[src/rtl/pe_array_sync_pkg.sv]
// pe_array_sync_pkg: shared types and default sizes for the PE-array barrier.
// Holds the 2-bit barrier state encoding and default NUM_PE/EPOCH_W/TIMEOUT_W.
package pe_array_sync_pkg;

  localparam int NUM_PE_DEF    = 64;
  localparam int EPOCH_W_DEF   = 8;
  localparam int TIMEOUT_W_DEF = 16;

  typedef enum logic [1:0] {
    ST_IDLE    = 2'd0,
    ST_WAIT    = 2'd1,
    ST_RELEASE = 2'd2
  } sync_state_e;

endpackage

[src/rtl/pe_array_sync_wdog.sv]
// pe_array_sync_wdog: WAIT-cycle counter and timeout compare for the barrier.
// Ports: clk, reset_poweron, clr_i (arm accepted), en_i (in WAIT),
//   limit_i (0 = no limit), hit_o (this WAIT cycle is the last allowed one).
module pe_array_sync_wdog #(
  parameter int TIMEOUT_W = 16
) (
  input  logic                 clk,
  input  logic                 reset_poweron,
  input  logic                 clr_i,
  input  logic                 en_i,
  input  logic [TIMEOUT_W-1:0] limit_i,
  output logic                 hit_o
);

  logic [TIMEOUT_W-1:0] cnt_q;
  logic [TIMEOUT_W-1:0] cnt_inc;

  assign cnt_inc = cnt_q + {{(TIMEOUT_W-1){1'b0}}, 1'b1};
  assign hit_o   = en_i && (limit_i != '0) && (cnt_inc == limit_i);

  always_ff @(posedge clk or posedge reset_poweron) begin
    if (reset_poweron) begin
      cnt_q <= '0;
    end else if (clr_i) begin
      cnt_q <= '0;
    end else if (en_i) begin
      cnt_q <= cnt_inc;
    end
  end

endmodule

[src/rtl/pe_array_sync_cntl.sv]
// pe_array_sync_cntl: armed, masked barrier for the PE array. Collects each
// PE's thisSynchronized, releases participants with a one-cycle broadcast
// pulse and counts completed barriers in a wrapping epoch.
// Ports: clk, reset_poweron (async, high), cfg__sync__arm/peMask (arm request),
//   pe__sys__thisSynchronized (per-PE level), sys__pe__allSynchronized (pulse),
//   sys__pe__epoch, sync__sys__pending, sync__sys__busy.
// Macro PE_ARRAY_SYNC_TIMEOUT_EN adds cfg__sync__timeout / sync__sys__timeout
//   and the pe_array_sync_wdog watchdog.
module pe_array_sync_cntl
  import pe_array_sync_pkg::*;
#(
  parameter int NUM_PE    = NUM_PE_DEF,
  parameter int EPOCH_W   = EPOCH_W_DEF,
  parameter int TIMEOUT_W = TIMEOUT_W_DEF
) (
  input  logic               clk,
  input  logic               reset_poweron,
  input  logic               cfg__sync__arm,
  input  logic [NUM_PE-1:0]  cfg__sync__peMask,
`ifdef PE_ARRAY_SYNC_TIMEOUT_EN
  input  logic [TIMEOUT_W-1:0] cfg__sync__timeout,
  output logic               sync__sys__timeout,
`endif
  input  logic [NUM_PE-1:0]  pe__sys__thisSynchronized,
  output logic               sys__pe__allSynchronized,
  output logic [EPOCH_W-1:0] sys__pe__epoch,
  output logic [NUM_PE-1:0]  sync__sys__pending,
  output logic               sync__sys__busy
);

  sync_state_e        state_q;
  logic [NUM_PE-1:0]  activeMask_q;
  logic [NUM_PE-1:0]  arrived_q;
  logic [EPOCH_W-1:0] epoch_q;

  logic [NUM_PE-1:0]  hits;
  logic [NUM_PE-1:0]  arrived_d;
  logic               all_arrived;
  logic               arm_ok;

  assign hits        = pe__sys__thisSynchronized & activeMask_q;
  assign arrived_d   = arrived_q | hits;
  assign all_arrived = (arrived_d == activeMask_q);
  // Arm is honoured only when no barrier is being collected.
  assign arm_ok      = cfg__sync__arm && (state_q != ST_WAIT);

`ifdef PE_ARRAY_SYNC_TIMEOUT_EN
  logic wdog_hit;
  logic tmo_q;

  pe_array_sync_wdog #(
    .TIMEOUT_W(TIMEOUT_W)
  ) u_wdog (
    .clk          (clk),
    .reset_poweron(reset_poweron),
    .clr_i        (arm_ok),
    .en_i         (state_q == ST_WAIT),
    .limit_i      (cfg__sync__timeout),
    .hit_o        (wdog_hit)
  );

  assign sync__sys__timeout = tmo_q;
`endif

  always_ff @(posedge clk or posedge reset_poweron) begin
    if (reset_poweron) begin
      state_q      <= ST_IDLE;
      activeMask_q <= '0;
      arrived_q    <= '0;
      epoch_q      <= '0;
`ifdef PE_ARRAY_SYNC_TIMEOUT_EN
      tmo_q        <= 1'b0;
`endif
    end else begin
`ifdef PE_ARRAY_SYNC_TIMEOUT_EN
      tmo_q <= 1'b0;
`endif
      unique case (state_q)
        ST_WAIT: begin
          arrived_q <= arrived_d;
          if (all_arrived) begin
            state_q <= ST_RELEASE;
            epoch_q <= epoch_q + 1'b1;
`ifdef PE_ARRAY_SYNC_TIMEOUT_EN
          end else if (wdog_hit) begin
            state_q <= ST_IDLE;
            tmo_q   <= 1'b1;
`endif
          end
        end
        ST_IDLE, ST_RELEASE: begin
          if (arm_ok) begin
            activeMask_q <= cfg__sync__peMask;
            arrived_q    <= '0;
            // An empty barrier completes without waiting.
            if (cfg__sync__peMask == '0) begin
              state_q <= ST_RELEASE;
              epoch_q <= epoch_q + 1'b1;
            end else begin
              state_q <= ST_WAIT;
            end
          end else begin
            state_q <= ST_IDLE;
          end
        end
        default: state_q <= ST_IDLE;
      endcase
    end
  end

  assign sys__pe__allSynchronized = (state_q == ST_RELEASE);
  assign sync__sys__busy          = (state_q != ST_IDLE);
  assign sync__sys__pending       = activeMask_q & ~arrived_q;
  assign sys__pe__epoch           = epoch_q;

endmodule
[config.mk]
export PLATFORM = ihp-sg13g2
export DESIGN_NAME = pe_array_sync_cntl
export DESIGN_NICKNAME = d
export VERILOG_FILES = /design/src/rtl/pe_array_sync_pkg.sv /design/src/rtl/pe_array_sync_wdog.sv /design/src/rtl/pe_array_sync_cntl.sv
export SDC_FILE = /design/constraint.sdc
export NUM_CORES = 1
export LEC_CHECK = 0
export ABC_AREA = 1
export BUFFER_PORTS_ARGS = -buffer_cell sg13g2_buf_4
export CORE_ASPECT_RATIO = 1.1
export CORE_MARGIN = 25
export CORE_UTILIZATION = 35
export CTS_CLUSTER_DIAMETER = 30
export CTS_CLUSTER_SIZE = 5
export DETAILED_ROUTE_END_ITERATION = 12
export SYNTH_ARGS = -nofsm -noshare
export SYNTH_HDL_FRONTEND = slang
export SYNTH_SLANG_ARGS = --single-unit
[constraint.sdc]
create_clock -name clk -period 3.01 [get_ports clk]
set_clock_uncertainty 0.05 [all_clocks]
set_input_delay 0.602 -clock clk [delete_from_list [all_inputs] [get_ports clk]]
set_output_delay 0.602 -clock clk [all_outputs]
set_load 0.005 [all_outputs]
## Yosys cells after proc, flatten, opt, wreduce, memory -nomap -nowiden

Index checks and enable logic that the tools add are counted.

| word-level totals | value |
|---|---|
| register bits after elaboration | 138 |
| output and inout port bits | 74 |

| operators by class | value |
|---|---|
| $add $sub $neg | 1 |
| equality and inequality tests | 7 |
| muxes and demuxes | 10 |
| bitwise operators | 4 |
| reduce and logical (&&, ||, !) cells | 9 |

Operator list:

| kind | count |
|---|---|
| 64-bit AND | 2 |
| 64-bit case mux with 2 select lines | 1 |
| 64-bit equality test | 1 |
| 64-bit logical NOT | 1 |
| 64-bit 2-to-1 mux | 1 |
| 64-bit inverter | 1 |
| 64-bit bitwise OR | 1 |
| 8-bit 2-to-1 mux | 3 |
| 8-bit case mux with 2 select lines | 1 |
| 8-bit by 1-bit adder with 8-bit output (second input constant) | 1 |
| 2-bit 2-to-1 mux | 3 |
| 2-bit inequality test (second input constant) | 3 |
| 2-bit case mux with 2 select lines | 1 |
| 2-bit AND reduction | 2 |
| 4-bit AND reduction | 1 |
| 2-bit nonzero test | 2 |
| 2-bit by 1-bit equality test with 1-bit output (second input constant) | 1 |
| 2-bit equality test (second input constant) | 1 |
| 2-bit logical NOT | 1 |
| 2-bit by 1-bit inequality test with 1-bit output (second input constant) | 1 |
| 2-bit OR reduction | 1 |
| 1-bit logical AND | 1 |

## Logic depth before layout (Yosys ltp)

Gate-level depths: netlist of the first run.

| depth | value |
|---|---|
| depth in word-level cells | 5 |
| mapped depth | 14 |
| gate-level depth less buffers | 13 |

## Worst setup path after synthesis of the first run

No wires, ideal clock.

| path | value |
|---|---|
| path type | input to register |
| from | in pe__sys__thisSynchronized[53] |
| to | reg epoch_q[5], in the netlist sys__pe__epoch[5] |
| setup time | 118 ps |
| arrival time | 1358 ps |
| required time | 2842 ps |
| slack | 1484 ps |
| cell stages on the path | 11 |
| cells stage by stage | nor2_1 o21ai_1 nand2_1 nor2_2 nand3_1 nor2_2 nand3_1 buf_4 nand2_2 nand2_2 nand2_1 |

| between the ends | value |
|---|---|
| word-level cells in the longest chain between the ends | 5 |

RTL lines:

| element | RTL line | text |
|---|---|---|
| start, declared | pe_array_sync_cntl.sv:24 | `input logic [NUM_PE-1:0] pe__sys__thisSynchronized,` |
| 64-bit AND | pe_array_sync_cntl.sv:41 | `assign hits = pe__sys__thisSynchronized & activeMask_q;` |
| 64-bit bitwise OR | pe_array_sync_cntl.sv:42 | `assign arrived_d = arrived_q \| hits;` |
| 64-bit equality test | pe_array_sync_cntl.sv:43 | `assign all_arrived = (arrived_d == activeMask_q);` |
| 2-bit inequality test (no source line) | n/a |  |
| 4-bit AND reduction (no source line) | n/a |  |
| end signal, assigned | pe_array_sync_cntl.sv:83 | `epoch_q <= epoch_q + 1'b1;` |
| end signal, assigned | pe_array_sync_cntl.sv:98 | `epoch_q <= epoch_q + 1'b1;` |
| end, declared | pe_array_sync_cntl.sv:34 | `logic [EPOCH_W-1:0] epoch_q;` |

No other way between the ends.
A chain may end at the register's enable or synchronous reset.

## Worst setup path after layout of the first run

| path | value |
|---|---|
| from | reg state_q[0] |
| to | reg arrived_q[26] |

| between the ends | value |
|---|---|
| word-level cells in the longest chain between the ends | 4 |
| elaborated cells on any way between the ends | 10 |
| those cells by class | eq/ne: 4; mux: 1; reduce/logical: 5 |

RTL lines:

| element | RTL line | text |
|---|---|---|
| start, declared | pe_array_sync_cntl.sv:31 | `sync_state_e state_q;` |
| start signal, assigned | pe_array_sync_cntl.sv:67 | `state_q <= ST_IDLE;` |
| start signal, assigned | pe_array_sync_cntl.sv:82 | `state_q <= ST_RELEASE;` |
| start signal, assigned | pe_array_sync_cntl.sv:97 | `state_q <= ST_RELEASE;` |
| 2-bit equality test (tied with other cells) | pe_array_sync_cntl.sv:78 | `unique case (state_q)` |
| 2-bit OR reduction or 1-bit logical AND (tied branches) | pe_array_sync_cntl.sv:78, pe_array_sync_cntl.sv:45 |  |
| 2-bit inequality test (no source line) or 2-bit nonzero test (tied branches) | n/a |  |
| 2-bit AND reduction (no source line) | n/a |  |
| end signal, assigned | pe_array_sync_cntl.sv:80 | `arrived_q <= arrived_d;` |
| end, declared | pe_array_sync_cntl.sv:33 | `logic [NUM_PE-1:0] arrived_q;` |

Several ways; a longest one is shown, not always the timed one.

==> results of run 1 <==
## worst max-delay path, delay by kind of cell (launching register included)
kind | cells | cell delay, ns
buffers and inverters | 5 | 0.96
AO/OA/AOI/OAI | 1 | 0.08
AND/OR/NAND/NOR | 2 | 0.36
flip-flops | 1 | 0.19
## layer usage
metal   track usage (%)  vias to the layer above  share of wire (%)  wire length [µm]
Metal4           0.0782                        0                1.7               642
Metal1                -                     3692                  -                 -
Metal3             13.8                       73                 46             17900
Metal5                0                        -                  0                 0
Metal2             20.1                     3186                 52             20200
## worst paths after layout
kind / start / to / slack [ns] / cells past startpoint
worst max-delay path: state_q[0]$_DFFE_PP0P_ / arrived_q[26]$_DFFE_PP0P_ / 1.22 / 8
worst min-delay path: arrived_q[4]$_DFFE_PP0P_ / arrived_q[4]$_DFFE_PP0P_ / 0.25 / 2
worst max register to register: state_q[0]$_DFFE_PP0P_ / arrived_q[26]$_DFFE_PP0P_ / 1.22 / 8
worst min register to register: arrived_q[4]$_DFFE_PP0P_ / arrived_q[4]$_DFFE_PP0P_ / 0.25 / 2
max in group asynchronous: reset_poweron / arrived_q[41]$_DFFE_PP0P_ / 1.69 / 5
min in group asynchronous: reset_poweron / sys__pe__epoch[3]$_DFFE_PP0P_ / 0.45 / 2
## Yosys cell counts, types with 14 or more instances
cell / number
a21oi_1: 69
buf_1: 26
dfrbpq_1: 138
inv_1: 65
inv_2: 42
inv_4: 24
nand2_1: 116
nand2_2: 38
nand2b_1: 25
nand3_1: 52
nand3b_1: 27
nand4_1: 14
nor2_1: 92
nor2_2: 50
nor2b_1: 35
o21ai_1: 67
## cell families after synthesis
| family | count (synthesis) | synth area share (%) |
|---|---|---|
| xor gates and xnor gates | 6 | 0.632 |
| muxes | 12 | 1.58 |
| buffers and inverters | 160 | 8.33 |
| DFF | 138 | 49.1 |
| and+or+nand+nor | 479 | 31.3 |
| AOI/OAI and AO/OA | 137 | 9.05 |
## final cells by class
| class | instances | area (µm²) |
|---|---|---|
| multi-input cells | 634 | 5870 |
| clock inverters | 10 | 54.4 |
| repair buffers | 267 | 3420 |
| clock buffers | 49 | 1500 |
| inverters | 131 | 922 |
| flip-flops and latches | 138 | 6760 |
| fillers | 2310 | 20000 |
## flip-flops by register name, indices dropped and copies added (netlist names)
| signal | flops |
|---|---|
| state_q | 2 |
| sys__pe__epoch | 8 |
| arrived_q | 64 |
| activeMask_q | 64 |
## metrics by stage
step | instances | total power [mW] | utilization (%) | instance area (µm²)
after floorplan | 932 | 4.50 | - | 13800
after global placement | 1170 | 5.23 | 44.1 | 17000
after detailed placement | 1170 | 5.27 | 44.1 | 17000
after CTS | 1229 | 7.55 | 48.1 | 18500
after global routing | 1229 | 7.86 | 48.1 | 18500
final | 1229 | 7.50 | 48.1 | 18500
## power breakdown
group	internal [mW]	switching, mW
Clock	1.58	0.677
Combinational	0.811	0.866
Sequential	3.22	0.339
## layout by cell type, fill, tap and decap left out, drive strengths merged, types with 14 or more instances in the layout
cell type	netlist	routed
nand2	154	154
nand3b	27	27
inv	131	141
nand4	14	14
o21ai	67	67
buf	29	316
nand2b	32	32
nor2b	36	36
a21oi	69	69
dfrbpq	138	138
nand3	52	52
nor2	142	142
==> out/metrics.csv, run 1 <==
metric,value,unit
outcome,"complete, but fails checks",
failing checks,fanout limit,
clock-pin transition on the worst setup and hold timing paths,0.03,ns
Vias,6951,
area of the core,38500,µm²
Worst-Skew Late Latency,0.37,ns
nature of the critical path endpoint,flop,
Syn-to-layout area delta,34.5,%
Max Transition Viols Final,0,
worst hold path type,flop to flop,
CP max FO,8,
ys flop type,dfrbpq_1,
maximum clock rate,560,MHz
Final Hold Viols,0,
initial antenna violation count,0,
I/O Pins,205,
Port Buffers,204,
postcts setup bufs,0,
cell mode on critical path,buf_1,
vias per cell,5.66,
Mapped Cells,932,
cell area after synthesis,13800,µm²
min Tclk post-route,1.79,ns
DRT iter0 DRCs,266,
"FF+latch count, synth",138,
leakage power,1390,nW
cell area power density,405,nW/µm²
max-fanout violation count,1,
vias in the first global route,7503,
synthesized area per cell,14.8,µm²
WL per Instance,31.6,µm
final WL,38800,µm
GPL Wtd Cong,0.546,
Synth Warn #,1,
TAP cells,0,
worst path arrival time,1.98,ns
Hold Slack,0.250,ns
ratio of cells with drive above 1 in the final layout,34.0,%
GRT Resource Usage Total,8.34,%
GR Overflow Total,0,
Die W,239,µm
largest area contributor in the netlist,dfrbpq_1,
pre-CTS setup slack,0.890,ns
syn nets,1063,
critical path type,flop to flop,
Die ar.,61700,µm²
Initial Utilization,35.8,%
ant diodes,0,
setup tns final,0,ns
final setup fails,0,
Synth top area share,49.1,%
Rel. slew slack,84.6,%
worst path cell trace,inv_1 > nor2_1 > buf_1 > buf_1 > buf_1 > buf_1 > nand3_1 > a21oi_1,
die height,258,µm
global-route wire length before repair,56200,µm
half-perimeter wire length after placement,32900,µm
root buf cell,buf_8,
Pre-antenna DRT Iters,4,
clock sink total,138,
setup ws final,1.22,ns
worst slew pin tran,0.386,ns
peak supply drop,10800,µV
Critical Path RT,3.20,ns
post-synthesis sequential area ratio,49.1,%
critical path startpoint category,flop,
Post-DRT Antenna Nets,0,
H-tree Lvls,5,
CTS Buf Count,49,
largest net degree at the start of global routing,17,
CTS tree,done,
synth top area cells,"dfrbpq_1 49%, nand2_1 6.1%, nor2_1 4.8%",
MaxCap Viol Count,0,
site row count,54,
count of unique library cells instantiated by Yosys,26,
Remaining DRCs,0,
CTS hold repair buffers,0,
Final Cycle Share,59.4,%
crit-path max cell delay,0.26,ns
deepest clock path buffer count,3,
"Slowest-stage cell, CP",nor2_1,
final net count,1352,
RSZ-0062 raised after global routing,no,
# resized after CTS,0,
Power figures use the tool's default switching activity.
==> run 2: changes to the inputs <==
==> constraint.sdc (replaced) <==
create_clock -name clk -period 1.55 [get_ports clk]
set_clock_uncertainty 0.05 [all_clocks]
set_input_delay 0.31 -clock clk [delete_from_list [all_inputs] [get_ports clk]]
set_output_delay 0.31 -clock clk [all_outputs]
set_load 0.005 [all_outputs]
==> out/metrics.csv, run 2 (synthesis results as in run 1) <==
metric,value,unit,change
outcome,"complete, but fails checks",,
failing checks,fanout limit,,
Pre-antenna DRT Iters,4,,unchanged
Post-DRT Antenna Nets,0,,unchanged
Hold Slack,0.0680,ns,-0.182 ns
Die ar.,61700,µm²,unchanged
GPL Wtd Cong,0.560,,+2.6%
final net count,1390,,+2.8%
peak supply drop,11500,µV,+6.2%
Remaining DRCs,0,,unchanged
clock-pin transition on the worst setup and hold timing paths,0.03,ns,about the same
final setup fails,0,,unchanged
Worst-Skew Late Latency,0.37,ns,about the same
FF/Latch Area,6760,µm²,about the same
setup tns final,0,ns,unchanged
root buf cell,buf_8,,
area of the core,38500,µm²,unchanged
MaxCap Viol Count,0,,unchanged
setup ws final,0.136,ns,-1.09 ns
site row count,54,,unchanged
I/O Pins,205,,unchanged
Rel. slew slack,87.7,%,+3.1 points
Initial Utilization,35.8,%,unchanged
critical path startpoint category,flop,,
TAP cells,0,,unchanged
Max Transition Viols Final,0,,unchanged
RSZ-0062 raised after global routing,no,,
Final Cycle Share,91.2,%,+32 points
largest net degree at the start of global routing,17,,unchanged
DRT iter0 DRCs,319,,+20%
leakage power,1370,nW,-1.3%
die height,258,µm,unchanged
max-fanout violation count,1,,unchanged
CTS tree,done,,
nature of the critical path endpoint,flop,,
total chip power,14.7,mW,+96%
clock sink total,138,,unchanged
Final Cell Area,19000,µm²,+2.5%
Clock power frac,30.1,%,about the same
half-perimeter wire length after placement,33800,µm,+2.8%
Vias,7153,,+2.9%
initial antenna violation count,0,,unchanged
"most common cell after layout, fill and taps aside",buf_4,,
CTS hold repair buffers,0,,unchanged
worst path arrival time,1.61,ns,-0.37 ns
GR Overflow Total,0,,unchanged
Die W,239,µm,unchanged
internal power,11.0,mW,+95%
maximum clock rate,707,MHz,+26%
vias per cell,5.65,,-0.18%
switch share,25.4,%,+0.26 points
Net Switching,3.72,mW,+98%
global-route wire length before repair,57600,µm,+2.4%
CP max FO,8,,unchanged
min Tclk post-route,1.41,ns,-0.373 ns
Placement Cell Area,17400,µm²,+2.4%
Flop pwr share,47.2,%,-0.3 points
Syn-to-layout area delta,37.9,%,
ratio of cells with drive above 1 in the final layout,35.4,%,+1.4 points
CTS Buf Count,49,,unchanged
WL per Instance,31.6,µm,about the same
cell area power density,773,nW/µm²,+91%
GRT Resource Usage Total,8.55,%,+0.22 points
H-tree Lvls,5,,unchanged
Port Buffers,204,,unchanged
worst hold path type,input port to flop,,
footprint of the multi-input gates,5880,µm²,+0.25%
Filler cells,2274,,-1.6%
Gate power share,22.7,%,+0.3 points
pre-CTS setup slack,-0.165,ns,-1.05 ns
most frequent cells in the layout,"207 x buf_4, 137 x dfrbpq_1, 114 x nand2_1",,
critical path type,flop to flop,,
Final Hold Viols,0,,unchanged
vias in the first global route,7621,,+1.6%
final WL,40000,µm,+3.2%
deepest clock path buffer count,3,,unchanged
worst slew pin tran,0.308,ns,-0.0781 ns
Critical Path RT,1.75,ns,-1.45 ns
ant diodes,0,,unchanged
## run 2: changes by cell type in the layout (fill, tap and decap cells not counted), sizes merged
cell  change
buf      +38
## run 2: timing repair
item	CTS	global route
pin swaps	1	7
setup buffers	1	1
endpoints found under the setup margin	8	8
cloned	0	0
gates resized for setup	0	5
## run 2: cell type report
| cell class | instances | share of cell area, % |
|---|---|---|
| sequential | 138 | 35.6 |
| multi-input combinational | 634 | 31.0 |
| timing repair buffer | 305 | 20.3 |
| clock buffer | 49 | 7.92 |
| inverter | 131 | 4.87 |
| clock inverter | 10 | 0.287 |
## run 2: path summary, 6_finish.rpt
check	start	to	slack, ns	cells after the start
max	activeMask_q[22]$_DFFE_PP0P_	sys__pe__epoch[7]$_DFFE_PP0P_	0.14	12
min	cfg__sync__peMask[19]	activeMask_q[19]$_DFFE_PP0P_	0.07	3
max reg2reg	activeMask_q[22]$_DFFE_PP0P_	sys__pe__epoch[7]$_DFFE_PP0P_	0.14	12
min reg2reg	arrived_q[15]$_DFFE_PP0P_	arrived_q[15]$_DFFE_PP0P_	0.25	2
max in group asynchronous	reset_poweron	arrived_q[50]$_DFFE_PP0P_	0.77	4
min in group asynchronous	reset_poweron	activeMask_q[19]$_DFFE_PP0P_	0.12	2
## run 2: critical path, cell delays in order (launching register included)
cell      delay (ns)
dfrbpq_1        0.24
nor2_2          0.10
a21oi_1         0.12
nand2_1         0.08
nor2_2          0.06
nand2_2         0.05
nor2_2          0.07
nand2_2         0.05
nor2_2          0.06
nand3_1         0.16
buf_4           0.15
nand3_1         0.04
nand2_1         0.06
## run 2: metrics by stage
step,util (%),std cells
2_1_floorplan,-,932
3_3_place_gp,45.1,1206
3_5_place_dp,45.1,1206
4_1_cts,49.3,1266
5_1_grt,49.3,1267
6_report,49.3,1267
## run 2: power by group through the flow
stage               sequential, mW  combinational, mW  clock (mW)
floorplan                     6.78               1.95           0
global placement              6.91               3.32           0
detailed placement            6.94               3.36           0
CTS                           6.91               3.38        4.44
global route                  7.02               3.73        4.64
finish                        6.92               3.34        4.42
## run 2: metal layers
layer	vias up	GRT usage [%]	routed length, µm
Metal1	3767	-	-
Metal2	3302	20.6	20800
Metal3	82	14.3	18600
Metal4	2	0	596
Metal5	-	0	10
==> run 3: changes to the inputs <==
--- a/config.mk
+++ b/config.mk
@@ -6,10 +6,11 @@
 export NUM_CORES = 1
 export LEC_CHECK = 0
 export ABC_AREA = 1
-export BUFFER_PORTS_ARGS = -buffer_cell sg13g2_buf_4
+export BUFFER_PORTS_ARGS = -buffer_cell sg13g2_buf_2
 export CORE_ASPECT_RATIO = 1.1
 export CORE_MARGIN = 25
 export CORE_UTILIZATION = 35
+export CTS_BUF_LIST = sg13g2_buf_8
 export CTS_CLUSTER_DIAMETER = 30
 export CTS_CLUSTER_SIZE = 5
 export DETAILED_ROUTE_END_ITERATION = 12
==> out/metrics.csv, run 3 (synthesis results as in run 1) <==
metric,value,unit,change
vias per cell,5.62,,-0.44%
H-tree Lvls,5,,unchanged
Net Switching,3.59,mW,-3.4%
Die ar.,61700,µm²,unchanged
final core occ,45.7,%,-3.6 points
Final Cell Area,17600,µm²,-7.3%
cell mode on critical path,nand2_2,,
Pre-antenna DRT Iters,4,,unchanged
critical path startpoint category,flop,,
worst setup path end,sys__pe__epoch[4]$_DFFE_PP0P_,,
Critical Path RT,1.68,ns,-0.07 ns
worst path arrival time,1.51,ns,-0.10 ns
switch share,26.5,%,+1.2 points
CP bufs+invs,1,,unchanged
GRT Resource Usage Total,8.59,%,+0.033 points
peak supply drop,37200,µV,+220%
RSZ-0062 raised after global routing,no,,
internal power,9.96,mW,-9.1%
Flop pwr share,50.9,%,+3.7 points
half-perimeter wire length after placement,33600,µm,-0.58%
outcome,"complete, but fails checks",,
vias in the first global route,7628,,+0.092%
"Slowest-stage cell, CP",dfrbpq_1,,
Hold Slack,0.138,ns,+0.0696 ns
"most common cell after layout, fill and taps aside",buf_2,,
Syn-to-layout area delta,27.9,%,
worst hold path type,input port to flop,,
leakage power,1390,nW,+1.8%
largest net degree at the start of global routing,17,,unchanged
die height,258,µm,unchanged
min Tclk post-route,1.38,ns,-0.0350 ns
worst slew pin tran,0.304,ns,-0.00350 ns
CP max FO,8,,unchanged
Gate power share,22.8,%,about the same
ant diodes,0,,unchanged
CTS Buf Count,49,,unchanged
total chip power,13.6,mW,-7.6%
root buf cell,buf_8,,
final net count,1409,,+1.4%
"CP delay by family, top",simple AND/OR/NAND/NOR gates,,
nature of the critical path endpoint,flop,,
maximum clock rate,725,MHz,+2.5%
Final Hold Viols,0,,unchanged
failing checks,fanout limit,,
Reg-to-Reg End,sys__pe__epoch[4]$_DFFE_PP0P_,,
clock sink total,138,,unchanged
Worst setup startpoint,arrived_q[53]$_DFFE_PP0P_,,
Remaining DRCs,0,,unchanged
reg2reg setup slack,0.17,ns,+0.04 ns
ratio of cells with drive above 1 in the final layout,34.7,%,-0.76 points
MaxCap Viol Count,0,,unchanged
Clock power frac,26.3,%,-3.8 points
WL per Instance,31.2,µm,-1.2%
DRT iter0 DRCs,341,,+6.9%
final setup fails,0,,unchanged
final WL,40100,µm,+0.28%
crit-path max cell delay,0.20,ns,-0.04 ns
clock-pin transition on the worst setup and hold timing paths,0.03,ns,about the same
site row count,54,,unchanged
most frequent cells in the layout,"225 x buf_2, 138 x dfrbpq_1, 115 x nand2_1",,
initial antenna violation count,0,,unchanged
R2R cell count,11,,-1
Post-DRT Antenna Nets,0,,unchanged
Initial Utilization,35.8,%,unchanged
GPL Wtd Cong,0.568,,+1.4%
Port Buffers,204,,unchanged
area of the core,38500,µm²,unchanged
Rel. slew slack,87.9,%,+0.14 points
WP depth,11,,-1
Reg-to-Reg Start,arrived_q[53]$_DFFE_PP0P_,,
global-route wire length before repair,57400,µm,-0.19%
Filler cells,2451,,+7.8%
cell area power density,769,nW/µm²,-0.41%
TAP cells,0,,unchanged
CTS tree,done,,
Vias,7228,,+1.0%
max-fanout violation count,1,,unchanged
worst path cell trace,nor2_1 > o21ai_1 > nand2_2 > nor2_2 > nand3_1 > nor2_2 > nand3_1 > buf_4 > nand2_2 > nand2_2 > nand2_1,,
deepest clock path buffer count,3,,unchanged
GR Overflow Total,0,,unchanged
setup tns final,0,ns,unchanged
CTS hold repair buffers,0,,unchanged
I/O Pins,205,,unchanged
Die W,239,µm,unchanged
Worst-Skew Late Latency,0.31,ns,-0.06 ns
critical path type,flop to flop,,
Placement Cell Area,16400,µm²,-5.8%
Final Cycle Share,89.0,%,-2.3 points
Max Transition Viols Final,0,,unchanged
-- run 3: power groups by stage --
stage / combinational, mW / clock [mW] / sequential (mW)
2_1_floorplan: 1.95 / 0 / 6.78
3_3_place_gp: 3.05 / 0 / 6.90
3_5_place_dp: 3.11 / 0 / 6.92
4_1_cts: 3.12 / 3.58 / 6.90
5_1_grt: 3.48 / 3.77 / 7.00
6_report: 3.08 / 3.57 / 6.90
-- run 3: area by class of cell --
class / count / area [µm²] / share of cell area [%]
Sequential cell: 138 / 6760 / 38.4
Timing Repair Buffer: 324 / 2840 / 16.2
Clock inverter: 10 / 54.4 / 0.309
Inverter: 131 / 925 / 5.25
Multi-Input combinational cell: 634 / 5870 / 33.3
Clock buffer: 49 / 1160 / 6.56
-- run 3: metal layers --
metal / wire length [µm] / GRT usage (%) / vias to the layer above
Metal2: 20700 / 20.9 / 3319
Metal5: 0 / 0 / -
Metal1: - / - / 3802
Metal4: 839 / 0 / 0
Metal3: 18500 / 14.1 / 107
-- run 3: tightest hold or removal path: cells and delay by family --
| kind | cells | cell delay (ns) |
|---|---|---|
| buffers and inverters | 1 | 0.06 |
| and+or+nand+nor | 1 | 0.04 |
| AOI/OAI and AO/OA | 1 | 0.05 |
-- run 3: how the worst min path moves through the flow --
| stage | from | endpoint | slack, ns | cells past startpoint |
|---|---|---|---|---|
| floorplan | arrived_q[15]$_DFFE_PP0P_ | arrived_q[15]$_DFFE_PP0P_ | 0.23 | 2 |
| global placement | arrived_q[4]$_DFFE_PP0P_ | arrived_q[4]$_DFFE_PP0P_ | 0.24 | 2 |
| detailed placement | arrived_q[4]$_DFFE_PP0P_ | arrived_q[4]$_DFFE_PP0P_ | 0.24 | 2 |
| CTS | pe__sys__thisSynchronized[12] | arrived_q[12]$_DFFE_PP0P_ | 0.11 | 3 |
| global route | cfg__sync__peMask[19] | activeMask_q[19]$_DFFE_PP0P_ | 0.12 | 3 |
| finish | pe__sys__thisSynchronized[9] | arrived_q[9]$_DFFE_PP0P_ | 0.14 | 3 |
-- run 3: stage by stage --
step | instances | setup slack (ns)
final | 1286 | 0.171
after global routing | 1286 | 0.0103
after CTS | 1286 | 0.103
after detailed placement | 1226 | -0.188
after global placement | 1225 | -0.175
after floorplan | 932 | 0.316
-- run 3: repair_timing --
| item | CTS | global route |
|---|---|---|
| hold endpoints to repair | 0 | 0 |
| gates resized for setup | 0 | 1 |
| setup endpoints to repair | 8 | 7 |
| pin swaps | 1 | 0 |
| setup buffers | 1 | 0 |
